`config.mk`:
```
export PLATFORM = asap7
export DESIGN_NAME = period_stb_gen_flat
export DESIGN_NICKNAME = d
export VERILOG_FILES = /design/src/rtl/stb_gen_pkg.sv /design/src/rtl/period_stb_gen_if.sv /design/src/rtl/sig_edge_sync.sv /design/src/rtl/period_stb_gen.sv /design/src/flat_wrapper.sv
export SDC_FILE = /design/constraint.sdc
export NUM_CORES = 1
export LEC_CHECK = 0
export ABC_AREA = 1
export BUFFER_PORTS_ARGS = -buffer_cell BUFx2_ASAP7_75t_R
export CAP_MARGIN = 20
export CORE_UTILIZATION = 60
export CORNER = BC
export CTS_CLUSTER_SIZE = 14
export DETAILED_ROUTE_END_ITERATION = 7
export PLACE_DENSITY = 0.81
export SYNTH_ARGS = -nofsm -noshare
export SYNTH_HDL_FRONTEND = slang
export SYNTH_SLANG_ARGS = --single-unit
export TNS_END_PERCENT = 50
```
`constraint.sdc`:
```
# times in ps, capacitances in fF
create_clock -name clk_i -period 532 [get_ports clk_i]
set_input_delay 106.4 -clock clk_i [delete_from_list [all_inputs] [get_ports clk_i]]
set_output_delay 106.4 -clock clk_i [all_outputs]
set_load 2 [all_outputs]
```
`src/rtl/stb_gen_pkg.sv`:
```
// Shared types and helpers for the period-measuring strobe generator.
// The window compare is done at 64 bits, so instantiating modules need CNT_W <= 64.
package stb_gen_pkg;

    typedef enum logic [1:0] {
        IDLE,
        ARM,
        MEAS,
        GEN
    } stb_state_e;

    localparam int unsigned MIN_PERIOD = 2;

    // Strobe window: phase in [phase_start, phase_start + width), never wraps
    function automatic logic in_window(input logic [63:0] phase,
                                       input logic [63:0] phase_start,
                                       input logic [63:0] width);
        return (phase >= phase_start) && ((phase - phase_start) < width);
    endfunction

endpackage

```
`src/rtl/period_stb_gen_if.sv`:
```
// Measurement request/status bus of period_stb_gen.
// The master pulses meas_req and watches busy, err and the period readout.
interface period_stb_gen_if #(
    parameter int unsigned CNT_W = 32
);
    logic             meas_req;
    logic             busy;
    logic [CNT_W-1:0] period;
    logic             period_vld;
    logic             err;

    modport master (
        output meas_req,
        input  busy,
        input  period,
        input  period_vld,
        input  err
    );

    modport slave (
        input  meas_req,
        output busy,
        output period,
        output period_vld,
        output err
    );
endinterface

```
`src/rtl/sig_edge_sync.sv`:
```
// Multi-stage synchroniser followed by a registered rising-edge pulse.
// The pulse appears SYNC_STAGES+1 cycles after the input transition.
module sig_edge_sync #(
    parameter int unsigned SYNC_STAGES = 2
) (
    input  logic clk_i,
    input  logic arst_i,
    input  logic sig_i,
    output logic edge_o
);
    logic [SYNC_STAGES-1:0] r_sync;
    logic                   r_prev;
    logic                   r_edge;

    always_ff @(posedge clk_i or posedge arst_i) begin
        if (arst_i) begin
            r_sync <= '0;
            r_prev <= 1'b0;
            r_edge <= 1'b0;
        end else begin
            r_sync <= {r_sync[SYNC_STAGES-2:0], sig_i};
            r_prev <= r_sync[SYNC_STAGES-1];
            r_edge <= r_sync[SYNC_STAGES-1] & ~r_prev;
        end
    end

    assign edge_o = r_edge;
endmodule

```
`src/rtl/period_stb_gen.sv`:
```
// Measures the averaged period of sig_i, then emits a strobe phase-locked to the
// final measured edge with programmable phase offset and width.
module period_stb_gen
    import stb_gen_pkg::*;
#(
    parameter int unsigned CNT_W       = 32,
    parameter int unsigned AVG_LOG2    = 2,
    parameter int unsigned SYNC_STAGES = 2
) (
    input  logic              clk_i,
    input  logic              arst_i,
    input  logic              sig_i,
    input  logic              oe_i,
    input  logic [CNT_W-1:0]  phase_i,
    input  logic [CNT_W-1:0]  width_i,
    input  logic [CNT_W-1:0]  timeout_i,
    output logic              stb_o,
    period_stb_gen_if.slave   bus
);
    localparam int unsigned      SUM_W    = CNT_W + AVG_LOG2;
    localparam int unsigned      IDX_W    = AVG_LOG2 + 1;
    localparam logic [IDX_W-1:0] LAST_IDX = IDX_W'((1 << AVG_LOG2) - 1);
    localparam logic [IDX_W-1:0] IDX_ONE  = IDX_W'(1);
    localparam logic [CNT_W-1:0] CNT_ONE  = CNT_W'(1);
    localparam logic [CNT_W-1:0] CNT_MAX  = '1;

    stb_state_e       r_state, w_state_nxt;
    logic [CNT_W-1:0] r_t_cnt, w_t_cnt_nxt;
    logic [CNT_W-1:0] r_phase, w_phase_nxt;
    logic [CNT_W-1:0] r_period, w_period_nxt;
    logic [SUM_W-1:0] r_acc, w_acc_nxt, w_sum;
    logic [IDX_W-1:0] r_idx, w_idx_nxt;
    logic             r_err, w_err_nxt;
    logic             r_stb, w_stb_nxt;
    logic [CNT_W-1:0] w_avg, w_win_phase;
    logic             w_edge, w_accept, w_fault, w_win_en;

    sig_edge_sync #(
        .SYNC_STAGES (SYNC_STAGES)
    ) u_sync (
        .clk_i  (clk_i),
        .arst_i (arst_i),
        .sig_i  (sig_i),
        .edge_o (w_edge)
    );

    assign w_accept = bus.meas_req && ((r_state == IDLE) || (r_state == GEN));
    assign w_sum    = r_acc + SUM_W'(r_t_cnt);
    assign w_avg    = CNT_W'(w_sum >> AVG_LOG2);

    // A request restarts the interval count so ARM can time out from it
    always_comb begin
        if (w_edge || w_accept) begin
            w_t_cnt_nxt = CNT_ONE;
        end else if (r_t_cnt == CNT_MAX) begin
            w_t_cnt_nxt = r_t_cnt;
        end else begin
            w_t_cnt_nxt = r_t_cnt + CNT_ONE;
        end
    end

    assign w_fault = !w_edge && (((timeout_i != '0) && (w_t_cnt_nxt >= timeout_i)) ||
                                 (r_t_cnt == CNT_MAX));

    always_comb begin
        w_state_nxt  = r_state;
        w_acc_nxt    = r_acc;
        w_idx_nxt    = r_idx;
        w_period_nxt = r_period;
        w_err_nxt    = r_err;
        w_phase_nxt  = '0;
        w_win_en     = 1'b0;
        w_win_phase  = '0;
        unique case (r_state)
            IDLE: begin
                if (bus.meas_req) begin
                    w_state_nxt = ARM;
                    w_err_nxt   = 1'b0;
                    w_acc_nxt   = '0;
                    w_idx_nxt   = '0;
                end
            end
            ARM: begin
                if (w_edge) begin
                    w_state_nxt = MEAS;
                end else if (w_fault) begin
                    w_state_nxt = IDLE;
                    w_err_nxt   = 1'b1;
                end
            end
            MEAS: begin
                if (w_edge) begin
                    w_acc_nxt = w_sum;
                    w_idx_nxt = r_idx + IDX_ONE;
                    if (r_idx == LAST_IDX) begin
                        if (w_avg < CNT_W'(MIN_PERIOD)) begin
                            w_state_nxt = IDLE;
                            w_err_nxt   = 1'b1;
                        end else begin
                            // This edge cycle is phase 0 of the generated period
                            w_state_nxt  = GEN;
                            w_period_nxt = w_avg;
                            w_phase_nxt  = CNT_ONE;
                            w_win_en     = 1'b1;
                        end
                    end
                end else if (w_fault) begin
                    w_state_nxt = IDLE;
                    w_err_nxt   = 1'b1;
                end
            end
            GEN: begin
                if (bus.meas_req) begin
                    w_state_nxt = ARM;
                    w_err_nxt   = 1'b0;
                    w_acc_nxt   = '0;
                    w_idx_nxt   = '0;
                end else begin
                    w_phase_nxt = (r_phase >= r_period - CNT_ONE) ? '0 : r_phase + CNT_ONE;
                    w_win_en    = 1'b1;
                    w_win_phase = r_phase;
                end
            end
            default: w_state_nxt = IDLE;
        endcase
        w_stb_nxt = w_win_en && oe_i &&
                    in_window(64'(w_win_phase), 64'(phase_i), 64'(width_i));
    end

    always_ff @(posedge clk_i or posedge arst_i) begin
        if (arst_i) begin
            r_state  <= IDLE;
            r_t_cnt  <= '0;
            r_phase  <= '0;
            r_period <= '0;
            r_acc    <= '0;
            r_idx    <= '0;
            r_err    <= 1'b0;
            r_stb    <= 1'b0;
        end else begin
            r_state  <= w_state_nxt;
            r_t_cnt  <= w_t_cnt_nxt;
            r_phase  <= w_phase_nxt;
            r_period <= w_period_nxt;
            r_acc    <= w_acc_nxt;
            r_idx    <= w_idx_nxt;
            r_err    <= w_err_nxt;
            r_stb    <= w_stb_nxt;
        end
    end

    assign stb_o          = r_stb;
    assign bus.busy       = (r_state == ARM) || (r_state == MEAS);
    assign bus.period_vld = (r_state == GEN);
    assign bus.period     = r_period;
    assign bus.err        = r_err;
endmodule
```
`src/flat_wrapper.sv`:
```
// flat-port wrapper written by rule: the top's interface ports become plain ports
module period_stb_gen_flat import stb_gen_pkg::*;
#(
    parameter int unsigned CNT_W       = 32,
    parameter int unsigned AVG_LOG2    = 2,
    parameter int unsigned SYNC_STAGES = 2
)
  (clk_i, arst_i, sig_i, oe_i, phase_i, width_i, timeout_i, stb_o, bus_meas_req, bus_busy, bus_period, bus_period_vld, bus_err);
  period_stb_gen_if #(.CNT_W(CNT_W)) bus_i ();
  input  logic clk_i;
  input  logic arst_i;
  input  logic sig_i;
  input  logic oe_i;
  input  logic [CNT_W-1:0] phase_i;
  input  logic [CNT_W-1:0] width_i;
  input  logic [CNT_W-1:0] timeout_i;
  output logic stb_o;
  input wire logic [$bits(bus_i.meas_req)-1:0] bus_meas_req;
  output wire logic [$bits(bus_i.busy)-1:0] bus_busy;
  output wire logic [$bits(bus_i.period)-1:0] bus_period;
  output wire logic [$bits(bus_i.period_vld)-1:0] bus_period_vld;
  output wire logic [$bits(bus_i.err)-1:0] bus_err;
  assign bus_i.meas_req = bus_meas_req;
  assign bus_busy = bus_i.busy;
  assign bus_period = bus_i.period;
  assign bus_period_vld = bus_i.period_vld;
  assign bus_err = bus_i.err;
  period_stb_gen #(.CNT_W(CNT_W), .AVG_LOG2(AVG_LOG2), .SYNC_STAGES(SYNC_STAGES)) u_core (.clk_i(clk_i), .arst_i(arst_i), .sig_i(sig_i), .oe_i(oe_i), .phase_i(phase_i), .width_i(width_i), .timeout_i(timeout_i), .stb_o(stb_o), .bus(bus_i));
endmodule
```
* Word level (Yosys, flattened, before mapping) *
Cells that the tools add are included.

storage, ports and cells
  bits in registers = 141
  input port bits = 101
  output and inout bits = 36
  logic and storage cells = 89

cells by class
  add/subtract/negate cells = 6
  order comparisons = 5
  eq/ne operators = 10
  mux-type cells = 35
  bitwise logic cells = 3
  reduce and logical (&&, ||, !) cells = 19

operator list
  operator                 number
  $mux W32                 8
  $ge A32 B32 Y1           3
  $mux W34                 2
  $pmux W34 S2             1
  $add A32 B1 Y32 const B  2
  $lt A64 B32 Y1           1
  $pmux W32 S2             1
  $add A34 B32 Y34         1
  $sub A32 B32 Y33         1
  $eq A32 B32 Y1 const B   1
  $lt A32 B2 Y1 const B    1
  $reduce_bool A32 Y1      1
  $sub A32 B1 Y32 const B  1
  $mux W2                  6
  $mux W1                  11
  $reduce_and A4 Y1        2
  $logic_and A1 B1 Y1      6
  $mux W3                  2
  $ne A3 B2 Y1 const B     2
  $pmux W2 S3              1
  $pmux W3 S2              1
  $eq A2 B2 Y1 const B     2
  $logic_or A1 B1 Y1       4
  $ne A2 B2 Y1 const B     2
  other kinds (14)         15

* Longest topological paths before layout *
  depth in word-level cells = 12
  mapped depth = 22
  depth with buffers taken out = 21

* By module *
A second synthesis with hierarchy kept.

unflattened totals
  cells, all modules = 2485
  area, all modules = 289.500 µm²

by module, submodules not included
  module          times used  cells an instance  area each (µm²)  seq. area each (µm²)
  period_stb_gen  1           2474               287.547          51.934
  sig_edge_sync   1           11                 1.954            1.516

* Least setup slack after synthesis *
No wires, ideal clock.

  path kind = input port to flip-flop
  from = in bus_meas_req
  to = reg u_core.r_stb (netlist: u_core.stb_o)
  setup time = 14.9 ps
  arrival time = 390.4 ps
  data required time = 517.1 ps
  setup slack = 126.7 ps
  stages = 18
  path buffers = 1
  cell sequence = INVx1 BUFx2 NAND3x1 XOR2x2 NOR2x1 NAND2x1 AOI21x1 OAI21x1 NOR3x1 INVx2 NAND3x1 AOI21x1 NOR2x1 NAND2x1 NOR3x1 NAND2x1 AOI21x1 NOR2x1

on the way
  word-level cells in the longest chain between the ends = 6
  elaborated cells between the ends (all ways) = 10
  classes of those cells = add/sub: 1; order compare: 2; mux: 4; reduce/logical: 3

ends and longest elaborated chain
  element                  line                   text
  start: declaration       flat_wrapper.sv:18     input wire logic [$bits(bus_i.meas_req)-1:0] bus_meas_req;
  $mux W32                 period_stb_gen.sv:113  if (bus.meas_req) begin
  $mux W32                 period_stb_gen.sv:74   unique case (r_state)
  $sub A32 B32 Y33         stb_gen_pkg.sv:18      return (phase >= phase_start) && ((phase - phase_start) < width);
  $lt A64 B32 Y1           stb_gen_pkg.sv:18
  $logic_and A1 B1 Y1      stb_gen_pkg.sv:18
  $logic_and A1 B1 Y1 (*)  period_stb_gen.sv:126  w_stb_nxt = w_win_en && oe_i &&
  via u_core.w_stb_nxt     period_stb_gen.sv:34   logic r_stb, w_stb_nxt;
  end signal: assignment   period_stb_gen.sv:148  r_stb <= w_stb_nxt;
  end: declaration         period_stb_gen.sv:34

The timed path passes the listed nets; every way through them passes the cells marked *.
A chain may end at the register's enable or synchronous reset.

* Final worst setup path *
  from = reg u_core.r_t_cnt[0]
  to = reg u_core.r_period[30] (netlist: u_core.bus.period[30])

on the way
  word-level cells in the longest chain between the ends = 4

ends and longest elaborated chain
  element                             line                   text
  start: declaration                  period_stb_gen.sv:28   logic [CNT_W-1:0] r_t_cnt, w_t_cnt_nxt;
  start signal: assignment            period_stb_gen.sv:142  r_t_cnt <= w_t_cnt_nxt;
  $add A34 B32 Y34 (*)                period_stb_gen.sv:48   assign w_sum = r_acc + SUM_W'(r_t_cnt);
  $lt A32 B2 Y1                       period_stb_gen.sv:96   if (w_avg < CNT_W'(MIN_PERIOD)) begin
  $not A1 Y1 (no source line)         --
  $reduce_and A4 Y1 (no source line)  --
  end signal: assignment              period_stb_gen.sv:144  r_period <= w_period_nxt;
  end: declaration                    period_stb_gen.sv:30   logic [CNT_W-1:0] r_period, w_period_nxt;

Every way passes the cells marked *; elsewhere a longest branch is shown, timed or not.

==> flow_summary.json <==
{
  "critPathArrivalTime_ps": 526,
  "routed_wl_um": 5490,
  "final_cell_mix": "INVx1, NOR2x1, NAND2x1",
  "cp-end-kind": "register",
  "syn_avg_cell_area_um2": 0.114,
  "switching_share_pct": 47.1,
  "fmaxAchievable_ghz": 2.09,
  "regToRegStartpoint": "u_core.r_t_cnt[0]",
  "grt_use_total_pct": 12.5,
  "grt_max_degree": 65,
  "p_comb_share_pct": 52.5,
  "ios": 137,
  "rsz0062_at_grt": "no",
  "layout_commonest_cell": "INVx1",
  "chipWidth_um": 23.2,
  "postRouteAntennaNets": 0,
  "fin_nets": 2715,
  "insertedDiodeCount": 0,
  "wl_per_cell_um": 1.97,
  "ir_drop_mv": 2.23,
  "vias_per_cell": 7.03,
  "finish.utilization_pct": 65.3,
  "netlist_instances": 2374,
  "h-tree-depth": 4,
  "cts_resized": 0,
  "drv_cap": 0,
  "grt_pass1_vias": 18731,
  "status": "finished clean",
  "crit_type": "reg2reg",
  "cts_post_setup_buffers_inserted": 0,
  "vias": 19545,
  "hp-class": "reg2reg",
  "root_buffer": "BUFx4",
  "drive_gt1_share_pct": 22.8,
  "num_rows": 78,
  "synth_ff_type": "DFFASRHQNx1",
  "hold_viol": 0,
  "coreArea_um2": 446,
  "cellLeakagePower_nw": 174,
  "setup-violations-final": 0,
  "fin_crit_ps": 478,
  "required_ps": 581,
  "timing.final.crit_share_pct": 89.8,
  "io_buffer_count": 136,
  "power.density_mw_per_mm2": 5050,
  "cts_tree": "done",
  "ys_async_sr_fraction_pct": 100,
  "p_switching_mw": 0.692,
  "die-area_um2": 540,
  "tns_ps": 0,
  "clk_latency_ps": 65,
  "cts_buffers": 17,
  "postCtsHoldBufs": 0,
  "cts_buffer_depth": 2,
  "clkTransAtPathRegs_ps": 12,
  "grt_pass1_wl_um": 8790,
  "hold_depth": 1,
  "dieHeight_um": 23.2,
  "gp_congestion": 0.617,
  "ys_seq_area_share_pct": 19.8,
  "cp-start-kind": "register",
  "hpwl_um": 4830,
  "cp_max_fo": 37,
  "slew_viol_final": 0,
  "slew_headroom_pct": 42.5,
  "startpoint": "u_core.r_t_cnt[0]",
  "skew_ps": 5.54,
  "grt.overflow.total": 0,
  "ff2ff_path_depth": 20,
  "synth_seq_cells": 141,
  "worst_pin_slew_ps": 184,
  "p_clk_share_pct": 27.2,
  "drt-pass1-iter-count": 4,
  "drtIter0Drc": 233,
  "endpoint": "u_core.bus.period[30]",
  "seq_power_share_pct": 20.3,
  "area_delta_synth_final_pct": 7.61,
  "netlist_area_um2": 270,
  "p_int_mw": 0.778,
  "start_util_pct": 60.7,
  "yosysUniqueCellTypes": 44,
  "clock_sinks": 141,
  "drc": 0,
  "ys_warn_count": 1,
  "r2r-end": "u_core.bus.period[30]",
  "r2r_setup_slack_ps": 54
}
==> layer usage <==
metal	part of all wire, %	GRT usage (%)	routed length, um	up-vias
M6	0	0.0115	0	2
M3	57	29.9	3120	840
M2	32	25.3	1770	10724
M5	3.2	3.05	177	2
M4	7.4	1.58	406	143
M1	-	-	-	7834
M7	0.22	0.241	12	-
==> kinds of logic (layout without fill, tap and decap cells) <==
| kind of cell | after synthesis | count (layout) | share of synthesized area, % |
|---|---|---|---|
| and+or+nand+nor | 975 | 975 | 36.0 |
| adders and majority gates | 18 | 18 | 0.900 |
| buffers and inverters | 499 | 611 | 9.51 |
| xor gates and xnor gates | 174 | 174 | 10.3 |
| AOI/OAI and AO/OA | 566 | 566 | 23.5 |
| DFF | 141 | 141 | 19.8 |
| other | 1 | 141 | 0.0162 |
==> worst max-delay path, cell delays in order, from the launching register on <==
cell	delay (ps)
DFFASRHQNx1	69
NOR2x1	25
FAx1	30
INVx1	16
NAND2x1	14
AOI21x1	19
NAND3x2	22
INVx2	10
OAI21x1	19
AOI211x1	23
NOR2x1	12
NAND2x1	10
NAND2x1	19
OAI21x1	13
NOR2x1	13
NAND2x2	9
OAI21x1	24
NOR2x2	30
BUFx6f	32
NAND2x1	16
OA21x2	17
==> power by group through the flow <==
stage | registers [mW] | clock network (mW) | logic (mW)
floorplan | 0.287 | 0 | 0.714
global placement | 0.304 | 0 | 0.758
detailed placement | 0.305 | 0 | 0.772
CTS | 0.299 | 0.402 | 0.773
global route | 0.301 | 0.414 | 0.807
finish | 0.299 | 0.400 | 0.772
==> state kept, by name, summed over array words and instances, names as in the netlist <==
register,cells
u_core.r_acc,34
u_core.r_idx,3
u_core.r_state,2
u_core.bus.err,1
u_core.r_phase,32
u_core.u_sync.r_prev,1
u_core.bus.period,32
u_core.r_t_cnt,32
u_core.stb_o,1
u_core.u_sync.edge_o,1
u_core.u_sync.r_sync,2
==> cell type report <==
type / count / area, um2
multi-input cells: 1733 / 191
inverters: 427 / 18.9
flip-flops and latches: 141 / 53.5
clock buffers: 21 / 4.02
repair buffers: 152 / 11.4
well taps: 156 / 4.55
clock inverters: 11 / 1.21
fillers: 2386 / 155
tie cells: 141 / 6.17
==> per-stage QoR <==
step | worst slack, ps | total power, mW | hold slack [ps] | std cells | instance area, um2
floorplan | 127 | 1.00 | 30.8 | 2514 | 277
global placement | 58.6 | 1.06 | 31.8 | 2750 | 286
detailed placement | 52.4 | 1.08 | 31.3 | 2750 | 286
CTS | 63.7 | 1.47 | 31.4 | 2782 | 291
global route | 41.4 | 1.52 | 32.8 | 2782 | 291
finish | 54.3 | 1.47 | 31.6 | 2782 | 291
==> cell usage after synthesis, drive strengths merged (2+ instances only) <==
| master | n | area share [%] |
|---|---|---|
| AOI211 | 3 | 0.19 |
| AND2 | 81 | 2.6 |
| INV | 427 | 7.0 |
| AOI221 | 2 | 0.15 |
| OA22 | 3 | 0.16 |
| NOR3 | 35 | 2.4 |
| OR4 | 11 | 0.42 |
| DFFASRHQN | 141 | 20 |
| OA21 | 54 | 2.0 |
| MAJ | 17 | 0.82 |
| AND5 | 4 | 0.17 |
| AO32 | 26 | 1.1 |
| AND4 | 13 | 0.49 |
| OAI22 | 14 | 0.75 |
| AO221 | 2 | 0.11 |
| BUF | 72 | 2.5 |
| NAND2 | 342 | 11 |
| AO21 | 100 | 3.2 |
| OAI21 | 184 | 7.9 |
| AOI21 | 173 | 7.5 |
| NOR2 | 371 | 13 |
| AND3 | 41 | 1.3 |
| OR2 | 6 | 0.19 |
| XOR2 | 154 | 9.1 |
| OR3 | 4 | 0.13 |
| AOI22 | 2 | 0.11 |
| NAND3 | 67 | 4.1 |
| XNOR2 | 20 | 1.2 |
==> how the worst min path moves through the flow <==
stage | start | end | slack, ps
2_1_floorplan | u_core.u_sync.r_sync[0] | u_core.u_sync.r_sync[1] | 31
3_3_place_gp | u_core.u_sync.r_sync[0] | u_core.u_sync.r_sync[1] | 32
3_5_place_dp | u_core.u_sync.r_sync[0] | u_core.u_sync.r_sync[1] | 31
4_1_cts | u_core.u_sync.r_sync[0] | u_core.u_sync.r_sync[1] | 31
5_1_grt | u_core.u_sync.r_sync[1] | u_core.u_sync.r_prev | 33
6_report | u_core.u_sync.r_sync[0] | u_core.u_sync.r_sync[1] | 32
Power figures use the tool's default switching activity.
